<file path="config.mk">
export PLATFORM = ihp-sg13g2
export DESIGN_NAME = tinyalu_cmd_seq
export DESIGN_NICKNAME = d
export VERILOG_FILES = /design/src/rtl/tinyalu_pkg.sv /design/src/rtl/tinyalu_cmd_fifo.sv /design/src/rtl/tinyalu_cmd_seq.sv
export SDC_FILE = /design/constraint.sdc
export NUM_CORES = 1
export LEC_CHECK = 0
export BUFFER_PORTS_ARGS = -buffer_cell sg13g2_buf_1
export CAP_MARGIN = 30
export CORE_AREA = 24 24 191 194
export CTS_BUF_LIST = sg13g2_buf_4
export DETAILED_ROUTE_END_ITERATION = 7
export DIE_AREA = 0 0 215 218
export HOLD_SLACK_MARGIN = 0.05
export PLACE_DENSITY = 0.68
export SLEW_MARGIN = 20
export SYNTH_ARGS = -nofsm -noshare
export SYNTH_HDL_FRONTEND = slang
export SYNTH_SLANG_ARGS = --single-unit
</file>
<file path="constraint.sdc">
create_clock -name clk -period 1.5 [get_ports clk]
set_clock_uncertainty 0.15 [all_clocks]
set_input_delay 0.225 -clock clk [delete_from_list [all_inputs] [get_ports clk]]
set_output_delay 0.225 -clock clk [all_outputs]
set_load 0.005 [all_outputs]
</file>
<file path="src/rtl/tinyalu_pkg.sv">
// Shared types and constants for the TinyALU command sequencer.
package tinyalu_pkg;

   localparam int ALU_W = 8;
   localparam int RES_W = 16;
   localparam int OP_W  = 3;

   // Opcodes 5..7 have no enum member; they travel as raw codes and are
   // reported as illegal.
   typedef enum logic [OP_W-1:0] {
      OP_NOP = 3'd0,
      OP_ADD = 3'd1,
      OP_AND = 3'd2,
      OP_XOR = 3'd3,
      OP_MUL = 3'd4
   } alu_op_e;

   typedef struct packed {
      logic [ALU_W-1:0] a;
      logic [ALU_W-1:0] b;
      logic [OP_W-1:0]  op;
   } cmd_t;

   typedef enum logic [1:0] {
      ST_IDLE  = 2'd0,
      ST_ISSUE = 2'd1,
      ST_DRAIN = 2'd2,
      ST_HOLD  = 2'd3
   } seq_state_e;

   // True for opcodes that need the external ALU.
   function automatic logic op_uses_alu(input logic [OP_W-1:0] op);
      return (op != 3'(OP_NOP)) && (op <= 3'(OP_MUL));
   endfunction

endpackage

</file>
<file path="src/rtl/tinyalu_cmd_fifo.sv">
// Command queue for the TinyALU sequencer: power-of-two depth, generic
// element type, combinational head. A push while full is accepted only when
// a pop happens on the same edge, leaving occupancy unchanged.
module tinyalu_cmd_fifo #(
   parameter int  DEPTH = 4,
   parameter type T     = logic [7:0]
) (
   input  logic clk_i,
   input  logic reset_i,
   input  logic push_i,
   input  T     data_i,
   input  logic pop_i,
   output T     data_o,
   output logic full_o,
   output logic empty_o
);

   localparam int AW = $clog2(DEPTH);

   T               mem_q [DEPTH];
   logic [AW:0]    wr_ptr_q;
   logic [AW:0]    rd_ptr_q;
   logic           do_push;
   logic           do_pop;

   assign empty_o = (wr_ptr_q == rd_ptr_q);
   assign full_o  = (wr_ptr_q[AW] != rd_ptr_q[AW]) &&
                    (wr_ptr_q[AW-1:0] == rd_ptr_q[AW-1:0]);
   assign do_pop  = pop_i && !empty_o;
   assign do_push = push_i && (!full_o || do_pop);
   assign data_o  = mem_q[rd_ptr_q[AW-1:0]];

   // Pointer update; the extra MSB tells full from empty.
   always_ff @(posedge clk_i) begin
      if (reset_i) begin
         wr_ptr_q <= '0;
         rd_ptr_q <= '0;
      end else begin
         if (do_push) wr_ptr_q <= wr_ptr_q + 1'b1;
         if (do_pop)  rd_ptr_q <= rd_ptr_q + 1'b1;
      end
   end

   // Storage write; contents need no reset since the pointers gate reads.
   always_ff @(posedge clk_i) begin
      if (do_push) mem_q[wr_ptr_q[AW-1:0]] <= data_i;
   end

endmodule

</file>
<file path="src/rtl/tinyalu_cmd_seq.sv">
// TinyALU command sequencer: queues {a,b,op} commands, issues them to an
// external ALU one at a time and returns each result through a single-entry
// output register with a valid/ready handshake.
//
// Optional build macro TINYALU_SEQ_WATCHDOG_EN adds an ISSUE-state timeout
// that emits an error result and parks in HOLD for one cycle.
//
// state | meaning
// IDLE  | fetch queue head into the staging register, then issue or
//       | answer NOP/illegal directly
// ISSUE | alu_start held high with stable operands until alu_done
// DRAIN | wait for alu_done to drop before the next command
// HOLD  | one-cycle park after a watchdog timeout
module tinyalu_cmd_seq
   import tinyalu_pkg::*;
#(
   parameter int FIFO_DEPTH     = 4,
   parameter int TIMEOUT_CYCLES = 15
) (
   input  logic             clk,
   input  logic             reset,
   input  logic             cmd_valid,
   output logic             cmd_ready,
   input  logic [ALU_W-1:0] cmd_a,
   input  logic [ALU_W-1:0] cmd_b,
   input  logic [OP_W-1:0]  cmd_op,
   output logic [ALU_W-1:0] alu_a,
   output logic [ALU_W-1:0] alu_b,
   output logic [OP_W-1:0]  alu_op,
   output logic             alu_start,
   input  logic             alu_done,
   input  logic [RES_W-1:0] alu_result,
   output logic             res_valid,
   input  logic             res_ready,
   output logic [RES_W-1:0] res_data,
   output logic [OP_W-1:0]  res_op,
   output logic             res_err,
   output logic             busy
);

   if (FIFO_DEPTH < 2 || (FIFO_DEPTH & (FIFO_DEPTH - 1)) != 0 ||
       TIMEOUT_CYCLES < 1) begin : g_bad_param
      $error("tinyalu_cmd_seq: FIFO_DEPTH must be a power of two >= 2, TIMEOUT_CYCLES >= 1");
   end

   seq_state_e       state_q;
   cmd_t             stg_q;
   logic             stg_vld_q;
   logic [ALU_W-1:0] alu_a_q;
   logic [ALU_W-1:0] alu_b_q;
   logic [OP_W-1:0]  alu_op_q;
   logic             alu_start_q;
   logic             res_valid_q;
   logic [RES_W-1:0] res_data_q;
   logic [OP_W-1:0]  res_op_q;
   logic             res_err_q;

   cmd_t             fifo_in;
   cmd_t             fifo_head;
   logic             fifo_full;
   logic             fifo_empty;
   logic             fifo_push;
   logic             fifo_pop;

`ifdef TINYALU_SEQ_WATCHDOG_EN
   localparam int WD_W = (TIMEOUT_CYCLES > 1) ? $clog2(TIMEOUT_CYCLES) : 1;
   logic [WD_W-1:0] wd_q;
`endif

   assign cmd_ready    = !fifo_full && !reset;
   assign fifo_push    = cmd_valid && cmd_ready;
   assign fifo_in.a    = cmd_a;
   assign fifo_in.b    = cmd_b;
   assign fifo_in.op   = cmd_op;

   // The head is only taken when nothing waits in staging or in the output
   // register, so an issued command always has somewhere to land.
   assign fifo_pop = (state_q == ST_IDLE) && !stg_vld_q && !fifo_empty &&
                     !res_valid_q;

   tinyalu_cmd_fifo #(
      .DEPTH (FIFO_DEPTH),
      .T     (cmd_t)
   ) u_fifo (
      .clk_i   (clk),
      .reset_i (reset),
      .push_i  (fifo_push),
      .data_i  (fifo_in),
      .pop_i   (fifo_pop),
      .data_o  (fifo_head),
      .full_o  (fifo_full),
      .empty_o (fifo_empty)
   );

   // Sequencer FSM with all ALU and result outputs registered.
   always_ff @(posedge clk) begin
      if (reset) begin
         state_q     <= ST_IDLE;
         stg_q       <= '0;
         stg_vld_q   <= 1'b0;
         alu_a_q     <= '0;
         alu_b_q     <= '0;
         alu_op_q    <= '0;
         alu_start_q <= 1'b0;
         res_valid_q <= 1'b0;
         res_data_q  <= '0;
         res_op_q    <= '0;
         res_err_q   <= 1'b0;
`ifdef TINYALU_SEQ_WATCHDOG_EN
         wd_q        <= '0;
`endif
      end else begin
         if (res_valid_q && res_ready) res_valid_q <= 1'b0;

         unique case (state_q)
            ST_IDLE: begin
               if (stg_vld_q) begin
                  stg_vld_q <= 1'b0;
                  if (op_uses_alu(stg_q.op)) begin
                     alu_a_q     <= stg_q.a;
                     alu_b_q     <= stg_q.b;
                     alu_op_q    <= stg_q.op;
                     alu_start_q <= 1'b1;
                     state_q     <= ST_ISSUE;
`ifdef TINYALU_SEQ_WATCHDOG_EN
                     wd_q        <= WD_W'(TIMEOUT_CYCLES - 1);
`endif
                  end else begin
                     // NOP and illegal codes never reach the ALU.
                     res_data_q  <= '0;
                     res_op_q    <= stg_q.op;
                     res_err_q   <= (stg_q.op != 3'(OP_NOP));
                     res_valid_q <= 1'b1;
                  end
               end else if (fifo_pop) begin
                  stg_q     <= fifo_head;
                  stg_vld_q <= 1'b1;
               end
            end
            ST_ISSUE: begin
               if (alu_done) begin
                  res_data_q  <= alu_result;
                  res_op_q    <= alu_op_q;
                  res_err_q   <= 1'b0;
                  res_valid_q <= 1'b1;
                  alu_start_q <= 1'b0;
                  state_q     <= ST_DRAIN;
               end
`ifdef TINYALU_SEQ_WATCHDOG_EN
               else if (wd_q == '0) begin
                  res_data_q  <= '0;
                  res_op_q    <= alu_op_q;
                  res_err_q   <= 1'b1;
                  res_valid_q <= 1'b1;
                  alu_start_q <= 1'b0;
                  state_q     <= ST_HOLD;
               end else begin
                  wd_q <= wd_q - 1'b1;
               end
`endif
            end
            ST_DRAIN: begin
               if (!alu_done) state_q <= ST_IDLE;
            end
            ST_HOLD: begin
               state_q <= ST_DRAIN;
            end
            default: state_q <= ST_IDLE;
         endcase
      end
   end

   assign alu_a     = alu_a_q;
   assign alu_b     = alu_b_q;
   assign alu_op    = alu_op_q;
   assign alu_start = alu_start_q;
   assign res_valid = res_valid_q;
   assign res_data  = res_data_q;
   assign res_op    = res_op_q;
   assign res_err   = res_err_q;
   assign busy      = (state_q != ST_IDLE) || stg_vld_q || !fifo_empty;

endmodule

</file>
-- Word-level counts from Yosys, hierarchy flattened
Memory sizes are Yosys's and may differ from the RTL's. A register that Yosys moved wholly into a read port is not among the register bits.
Cells that the tools add are included.
- logic and storage cells: 84
- output and inout port bits: 43
- bits in writable memories: 76
- memories: 1
- latch bits: 0
- register bits after elaboration: 50
- ROM bits: 0
- bits of input ports: 40
- order comparisons: 1
- add/subtract/negate cells: 2
- multiply operators: 0
- reduce and logical (&&, ||, !) cells: 27
- mux-type cells: 29
- bitwise operators: 1
- shift operators: 0
- equal/unequal tests: 11
- div/mod/pow operators: 0
- memories (name ; words ; width ; read ports ; clocked after Yosys merged registers in ; wr ports ; RTL line ; source):
    u_fifo.mem_q ; 4 ; 19 ; 1 ; 1 ; 1 ; tinyalu_cmd_fifo.sv:20 ; T mem_q [DEPTH];
- operators by type and width (kind ; count):
    two-way mux 16 bit ; 3
    case mux 16 bit (2 select lines) ; 1
    two-way mux 1 bit ; 13
    AND reduction 4 bit ; 3
    logical AND 1 bit ; 10
    two-way mux 3 bit ; 3
    two-way mux 2 bit ; 4
    inequality test 2 bit, second input constant ; 4
    case mux 2 bit (4 select lines) ; 1
    adder 3 x 1 -> 3 bit, second input constant ; 2
    case mux 1 bit (2 select lines) ; 3
    case mux 3 bit (2 select lines) ; 1
    AND reduction 3 bit ; 2
    logical NOT 1 bit ; 5
    equality test 2 bit, second input constant ; 2
    nonzero test 2 bit ; 2
    equality test 3 bit ; 1
    <= comparator 3 bit, second input constant ; 1
    logical OR 1 bit ; 3
    nonzero test 3 bit ; 1
    equality test 2 x 1 -> 1 bit, second input constant ; 1
    equality test 2 bit ; 1
    logical NOT 2 bit ; 1
    inequality test 2 x 1 -> 1 bit, second input constant ; 1
    other kinds (2) ; 2

-- Depth between registers and ports, before layout
Gate-level depths: netlist of the first run.
- depth after elaboration: 9
- depth in mapped cells: 8
- mapped depth without buffers: 4

-- Hierarchy
Synthesis of the first run repeated with hierarchy kept, for this count alone.
- cell total of the unflattened synthesis: 529
- area, all modules: 12252.6 um2
- modules (own cells, without submodules) (module ; cells each ; sequential area each (um2) ; times used ; area an instance (um2)):
    tinyalu_cmd_fifo ; 229 ; 4115.1 ; 1 ; 6880.2
    tinyalu_cmd_seq ; 300 ; 3086.3 ; 1 ; 5372.4

-- Worst setup path after synthesis of the first run
No wires, ideal clock.
- path type: reg2reg
- start point: register u_fifo.wr_ptr_q[0]
- end point: memory u_fifo.mem_q[0][0] (netlist name)
- data required time: 1.228 ns
- cell stages (with the launch flop): 9
- arrival time: 1.070 ns
- clock period less this slack: 1.342 ns
- slack: 0.158 ns
- path buffers: 4
- library setup time: 0.122 ns
- cell sequence: dfrbpq_1 > buf_16 > xnor2_1 > and3_1 > buf_8 > nor4_2 > buf_8 > buf_16 > mux2_1
- word-level cells in the longest chain between the ends: 9
- elaborated cells between the ends (all ways): 14
- those cells by class: eq/ne (2); mux (2); reduce/logical (10)
- RTL lines (what ; RTL line ; source):
    from (decl) ; tinyalu_cmd_fifo.sv:21 ; logic [AW:0] wr_ptr_q;
    from (signal assigned) ; tinyalu_cmd_fifo.sv:39 ; if (do_push) wr_ptr_q <= wr_ptr_q + 1'b1;
    equality test 3 bit ; tinyalu_cmd_fifo.sv:26 ; assign empty_o = (wr_ptr_q == rd_ptr_q);
    logical NOT 1 bit ; tinyalu_cmd_fifo.sv:29, tinyalu_cmd_seq.sv:78 ;
    logical AND 1 bit (2 in a row) ; tinyalu_cmd_seq.sv:78 ; assign fifo_pop = (state_q == ST_IDLE) && !stg_vld_q && !fifo_empty &&
    logical AND 1 bit ; tinyalu_cmd_fifo.sv:29 ; assign do_pop = pop_i && !empty_o;
    logical OR 1 bit ; tinyalu_cmd_fifo.sv:30 ; assign do_push = push_i && (!full_o || do_pop);
    logical AND 1 bit ; tinyalu_cmd_fifo.sv:30 ;
    two-way mux 1 bit ; tinyalu_cmd_fifo.sv:46 ; if (do_push) mem_q[wr_ptr_q[AW-1:0]] <= data_i;
    two-way mux 1 bit (not written as such) ; tinyalu_cmd_fifo.sv:46 ;
    to (decl) ; tinyalu_cmd_fifo.sv:20 ;
Several ways; a longest one is shown, not always the timed one.

-- Final worst setup path of the first run
- start point: register u_fifo.wr_ptr_q[0]
- end point: output port busy
- word-level cells in the longest chain between the ends: 3
- RTL lines (what ; RTL line ; source):
    equality test 3 bit ; tinyalu_cmd_fifo.sv:26 ;
    logical NOT 1 bit ; tinyalu_cmd_seq.sv:181 ; assign busy = (state_q != ST_IDLE) || stg_vld_q || !fifo_empty;
    logical OR 1 bit ; tinyalu_cmd_seq.sv:181 ;
    to (decl) ; tinyalu_cmd_seq.sv:38 ; output logic busy
Every way passes these cells.

==> results of run 1 <==
cell type report:
cell class,count,area (sq um)
tie,145,1050
clock buffer,49,711
clock inverter,15,81.6
inverter,7,38.1
timing repair buffer,196,2050
multi-input combinational,361,4560
sequential,145,7110
fill,1455,12100
cells by family (layout without fill, tap and decap cells):
logic type             Yosys count  after routing  synth area share (%)
other                            1            145                0.0587
AO/OA/AOI/OAI                  113            113                  8.31
AND/OR/NAND/NOR                145            145                  10.5
multiplexers                    99             99                  17.6
buffers and inverters           57            267                  5.69
flip-flops                     145            145                  57.4
XOR/XNOR                         4              4                 0.469
flip-flops by register name, summed over array words and instances (netlist names):
register and count:
res_valid 1, stg_q 19, res_data 16, alu_start 1, res_op 3, u_fifo.mem_q 76, alu_a 8, res_err 1
alu_op 3, u_fifo.wr_ptr_q 3, stg_vld_q 1, state_q 2, alu_b 8, u_fifo.rd_ptr_q 3
per-stage QoR:
stage                     TNS [ps]  std cells  setup WS (ps)  instance area [sq um]  hold WS [ps]
after floorplan                  0        708            158                  13400           124
after global placement           0        808            121                  14100           139
after detailed placement         0        808           89.7                  14100           141
after CTS                    -26.3        914          -25.2                  15600           150
after global routing          -249        918           -148                  15600           167
final                        -48.4        918          -48.4                  15600           148
where the power goes:
group / internal, W / switching (W)
Clock: 0.00122 / 0.00101
Combinational: 0.00132 / 0.00128
Sequential: 0.00652 / 0.000372
critical path: cells and delay by family, from the launching register on:
| kind | cells | cell delay [ps] |
|---|---|---|
| flip-flops | 1 | 200 |
| buffers and inverters | 1 | 110 |
| AND/OR/NAND/NOR | 2 | 340 |
| XOR/XNOR | 1 | 140 |
layout by cell type, fill, tap and decap left out, drive strengths merged, types with 7 or more instances in the layout:
master,synthesis,routed
buf,50,206
tiehi,1,145
dfrbpq,145,145
mux2,80,80
a21oi,67,67
nand2,63,63
o21ai,44,44
dlygate4sd3,0,39
nand3,24,24
inv,7,22
and2,20,20
mux4,19,19
nor2,7,7
per-layer routing:
layer   up-vias  global-route usage [%]  share of wire, %
Metal5        -                       0                 0
Metal4        0                       0               1.7
Metal3       75                    10.3                44
Metal2     2264                    16.4                54
Metal1     2677                       -                 -
cell usage after synthesis, types with 3 or more instances:
cell             count
sg13g2_buf_2        11
sg13g2_inv_1         7
sg13g2_nor2_1        6
sg13g2_buf_4         3
sg13g2_or3_1         4
sg13g2_nand2_1      62
sg13g2_mux2_1       80
sg13g2_nand3_1      24
sg13g2_dfrbpq_1    145
sg13g2_a21oi_1      67
sg13g2_buf_1        24
sg13g2_mux4_1       19
sg13g2_buf_8         9
sg13g2_and2_1       20
sg13g2_nor2b_1       5
sg13g2_nor4_2        4
sg13g2_o21ai_1      44
sg13g2_buf_16        3
sg13g2_xnor2_1       3
sg13g2_nand2b_1      6
worst paths after layout:
| path | from | to | slack (ps) |
|---|---|---|---|
| setup / recovery | u_fifo.wr_ptr_q[0] | busy | -50 |
| hold / removal | stg_q[8] | alu_b[5] | 150 |
| hold reg to reg | stg_q[8] | alu_b[5] | 150 |
| setup reg to reg | u_fifo.rd_ptr_q[1] | u_fifo.mem_q[3][1] | 70 |
timing repair:
action,CTS,global route
resized for setup,10,0
setup buffers,3,4
hold endpoints to repair,100,0
pin swaps,3,6
hold buffers,39,0
endpoints found under the setup margin,2,50
==> results.json, run 1 <==
{
  "final_antenna_net_count": 0,
  "worst-path-max-fanout": 3,
  "nNetsFinal": 945,
  "critical_path.startpoint_type": "flop",
  "vias": 5016,
  "dieArea_sq_mm": 0.0469,
  "metal4_wire_length_um": 381,
  "count_of_standard_cell_rows": 44,
  "power_per_cell_area_mw_per_mm2": 751,
  "synth_largest_type_area_fraction_pct": 57.4,
  "viasPerCell": 5.46,
  "num_io_pins": 83,
  "synth_seq_area_share_pct": 57.4,
  "violations": "fanout limit, setup timing",
  "worst_r2r_path_depth": 6,
  "num_tap_cells": 0,
  "relative_slew_margins_pct": 89.3,
  "numClockSinks": 145,
  "track_usage_pct": 6.52,
  "netlist_instances": 564,
  "tritoncts": "built",
  "final.min_clock_period_ps": 1550,
  "clk_pin_slew_worst_paths_ps": 40,
  "avgRoutedWirePerCell_um": 24.5,
  "status": "complete, but fails checks",
  "power_leakage_nw": 852,
  "yosys.cell_types.count": 34,
  "detail_route.wirelength_mm": 22.5,
  "slew_violations": 0,
  "cp.arrival_ps": 1170,
  "hold_path_class": "flop to flop",
  "metal2Wirelength_mm": 12.2,
  "worst_setup_path_end_kind": "output port",
  "chipHeight_um": 218,
  "final_util_pct": 56.3,
  "root_buffer": "sg13g2_buf_4",
  "tightestPinTransition_ps": 268,
  "grt_setup_unrepaired": "yes",
  "crit_path_max_incr_delay_ps": 200,
  "maxCapViolations": 0,
  "insertion_delay_ps": 390,
  "grt_max_degree": 17,
  "grt_pass1_vias": 5351,
  "cts-htree-levels": 5,
  "timing_worst_setup_path_type": "flop to output port",
  "layout_worst_path_cycle_share_pct": 103,
  "synthesis.area_sq_mm": 0.0124,
  "final-hold-violation-count": 0,
  "hold_path_cell_cnt": 2,
  "insertedDiodeCount": 0,
  "pins_over_their_fanout_limit": 1,
  "final.setup.worst_slack_ps": -48.4,
  "flow.area_growth_from_synthesis_pct": 26.1,
  "drive_above_1_share_pct": 9.37,
  "drt_first_pass_iters": 4,
  "synth-main-ff-cell": "sg13g2_dfrbpq_1",
  "max_ir_drop_vdd_uv": 8810,
  "synth.yosys.warnings": 1,
  "first_pass_grt_wire_length_mm": 35.5,
  "critPathSlowestCell": "sg13g2_dfrbpq_1",
  "clk_path_buf_depth": 3,
  "finalSetupViolations": 1,
  "grt_remaining_overflow": 0,
  "antenna_violations_before_repair": 0,
  "cts_inserted_buffers": 49,
  "yosys_register_bits": 145,
  "synth.area.top_cells": "sg13g2_dfrbpq_1, sg13g2_mux2_1, sg13g2_mux4_1",
  "yosysTopAreaCell": "sg13g2_dfrbpq_1",
  "drc": 0,
  "fmaxAchievable_ghz": 0.646,
  "start_util_pct": 44.7,
  "synth.avg_cell_area_sq_um": 21.9,
  "fp.coreArea_sq_mm": 0.0277,
  "metal3_wirelength_mm": 9.88,
  "crit_path_cell_trace": "xnor2_1 -> and3_2 -> nand3_1 -> buf_1",
  "first_iter_violations": 199,
  "detailedPlacementHpwl_mm": 16.9,
  "cp_data_required_time_ps": 1120,
  "gpl.final_weighted_congestion": 0.508,
  "port-buffer-count": 82,
  "finalPower_w": 0.0117,
  "dieWidth_um": 215
}
Power figures use the tool's default switching activity.
==> inputs of run 2 (changes only) <==
--- a/config.mk
+++ b/config.mk
@@ -7,10 +7,10 @@
 export LEC_CHECK = 0
 export BUFFER_PORTS_ARGS = -buffer_cell sg13g2_buf_1
 export CAP_MARGIN = 30
-export CORE_AREA = 24 24 191 194
+export CORE_AREA = 24 24 224 167
 export CTS_BUF_LIST = sg13g2_buf_4
 export DETAILED_ROUTE_END_ITERATION = 7
-export DIE_AREA = 0 0 215 218
+export DIE_AREA = 0 0 248 191
 export HOLD_SLACK_MARGIN = 0.05
 export PLACE_DENSITY = 0.68
 export SLEW_MARGIN = 20
==> run 2 against run 1 <==
- the run ends with fanout limit unresolved
- cell count shrank 0.11%
- sequential power is essentially flat
- maximum frequency is 3.6% higher
- combinational power decreased by 3%
- register-to-register slack worse by 20 ps
- critical endpoint unchanged
- highest routed layer unchanged
==> results.json, run 2 (synthesis results as in run 1) <==
{
  "finalSetupViolations": 0,
  "finalPower_w": 0.0117,
  "status": "complete, but fails checks",
  "flow.area_growth_from_synthesis_pct": 25.4,
  "insertedDiodeCount": 0,
  "maxCapViolations": 0,
  "power_per_cell_area_mw_per_mm2": 753,
  "grt_setup_unrepaired": "yes",
  "first_iter_violations": 235,
  "critical_path_buf_inv_count": 1,
  "hold_path_startpoint": "cmd_valid",
  "root_buffer": "sg13g2_buf_4",
  "final-hold-violation-count": 0,
  "fp.coreArea_sq_mm": 0.0279,
  "cp_data_required_time_ps": 1120,
  "max_reg_flops": 76,
  "pins_over_their_fanout_limit": 1,
  "final_util_pct": 55.5,
  "worst-path-max-fanout": 3,
  "numClockSinks": 145,
  "tightestPinTransition_ps": 312,
  "antenna_violations_before_repair": 0,
  "crit_path_max_incr_delay_ps": 190,
  "grt_max_degree": 17,
  "violations": "fanout limit",
  "critPathSlowestCell": "sg13g2_dfrbpq_2",
  "crit_path_cell_trace": "xnor2_1 -> and3_1 -> nand3_1 -> buf_2",
  "num_io_pins": 83,
  "finalNonFillerCells": 917,
  "detailedPlacementHpwl_mm": 17.2,
  "post-place-cells": 803,
  "worst_setup_path_end_kind": "output port",
  "drc": 0,
  "max_ir_drop_vdd_uv": 12300,
  "timing_worst_setup_path_type": "flop to output port",
  "critical_path.startpoint_type": "flop",
  "tritoncts": "built",
  "port-buffer-count": 82,
  "first_pass_grt_wire_length_mm": 36.6,
  "track_usage_pct": 6.53,
  "count_of_standard_cell_rows": 37,
  "clk_path_buf_depth": 3,
  "dieWidth_um": 248,
  "drive_above_1_share_pct": 9.60,
  "layout_worst_path_cycle_share_pct": 99.7,
  "power_leakage_nw": 866,
  "worst_r2r_startpoint": "u_fifo.wr_ptr_q[0]",
  "grt_pass1_vias": 5399,
  "relative_slew_margins_pct": 87.5,
  "nNetsFinal": 944,
  "avgRoutedWirePerCell_um": 25.2,
  "critPathLaunch": "u_fifo.wr_ptr_q[0]",
  "dieArea_sq_mm": 0.0474,
  "worst_r2r_path_depth": 7,
  "clk_pin_slew_worst_paths_ps": 40,
  "hold_path_class": "input port to flop",
  "reg2reg_to": "u_fifo.mem_q[1][7]",
  "worst_path_dominant_cell_family": "simple AND/OR/NAND/NOR gates",
  "detail_route.wirelength_mm": 23.1,
  "final.min_clock_period_ps": 1490,
  "cts_inserted_buffers": 49,
  "slew_violations": 0,
  "num_tap_cells": 0,
  "fmaxAchievable_ghz": 0.669,
  "grt_remaining_overflow": 0,
  "viasPerCell": 5.51,
  "cp.arrival_ps": 1120,
  "layout.cells.most_common_list": "sg13g2_tiehi, sg13g2_dfrbpq_1, sg13g2_buf_1, sg13g2_mux2_1, sg13g2_a21oi_1",
  "hold_path_cell_cnt": 4,
  "chipHeight_um": 191,
  "final_common_cell": "sg13g2_tiehi",
  "cts-htree-levels": 5,
  "start_util_pct": 44.3,
  "insertion_delay_ps": 380,
  "drt_first_pass_iters": 4,
  "final_antenna_net_count": 0,
  "worstHoldEndpoint": "u_fifo.wr_ptr_q[0]",
  "regToRegSetupSlack_ps": 50,
  "gpl.final_weighted_congestion": 0.525,
  "vias": 5055
}
==> run 2: cell types whose count changed in the layout (fill, tap and decap cells not counted), sizes merged <==
cell,previous run,this run
dlygate4sd3,39,40
buf,206,204
==> run 2: worst register-to-register path: cells and delay by family (launching register included) <==
kind	cells	stage delay, ps
xor+xnor	1	130
flops	1	190
simple gates	2	350
mux	1	170
buf+inv	3	350
==> run 2: stage by stage <==
step / TNS [ps] / hold WS (ps) / worst slack [ps] / instance area [sq um]
3_5_place_dp: 0 / 143 / 41.8 / 13900
5_1_grt: -146 / 75.5 / -99.1 / 15500
4_1_cts: -11.3 / 55.9 / -11.3 / 15400
6_report: 0 / 85.5 / 5.19 / 15500
3_3_place_gp: 0 / 136 / 61.1 / 13900
2_1_floorplan: 0 / 124 / 158 / 13400
==> run 2: per-layer routing <==
layer	vias to the layer above	wire length (um)	GRT usage (%)
Metal3	74	10600	10.8
Metal1	2677	-	-
Metal4	0	318	0
Metal2	2304	12200	15.8
Metal5	-	0	0
==> run 2: how the worst max path moves through the flow <==
stage / end / depth (start not counted)
CTS: cmd_ready / 5
global placement: res_data[7] / 6
detailed placement: res_data[7] / 6
finish: busy / 4
floorplan: u_fifo.mem_q[0][0] / 8
global route: busy / 4
==> run 2: repair_timing <==
action,CTS,global route
gates resized for setup,5,12
hold endpoints to repair,97,0
pin swaps,5,6
setup buffers,3,7
hold buffers,40,0
endpoints found under the setup margin,2,60
==> run 2: cell type report <==
| class | count | area (sq um) |
|---|---|---|
| repair buffers | 195 | 1950 |
| tie cells | 145 | 1050 |
| inverters | 7 | 38.1 |
| multi-input cells | 361 | 4560 |
| fillers | 1477 | 12400 |
| flip-flops and latches | 145 | 7110 |
| clock inverters | 15 | 81.6 |
| clock buffers | 49 | 711 |
==> run 2: power by group <==
part	switching [W]	total (W)	internal [W]
logic	0.00128	0.00252	0.00124
registers	0.000398	0.00693	0.00653
clock network	0.00100	0.00223	0.00122
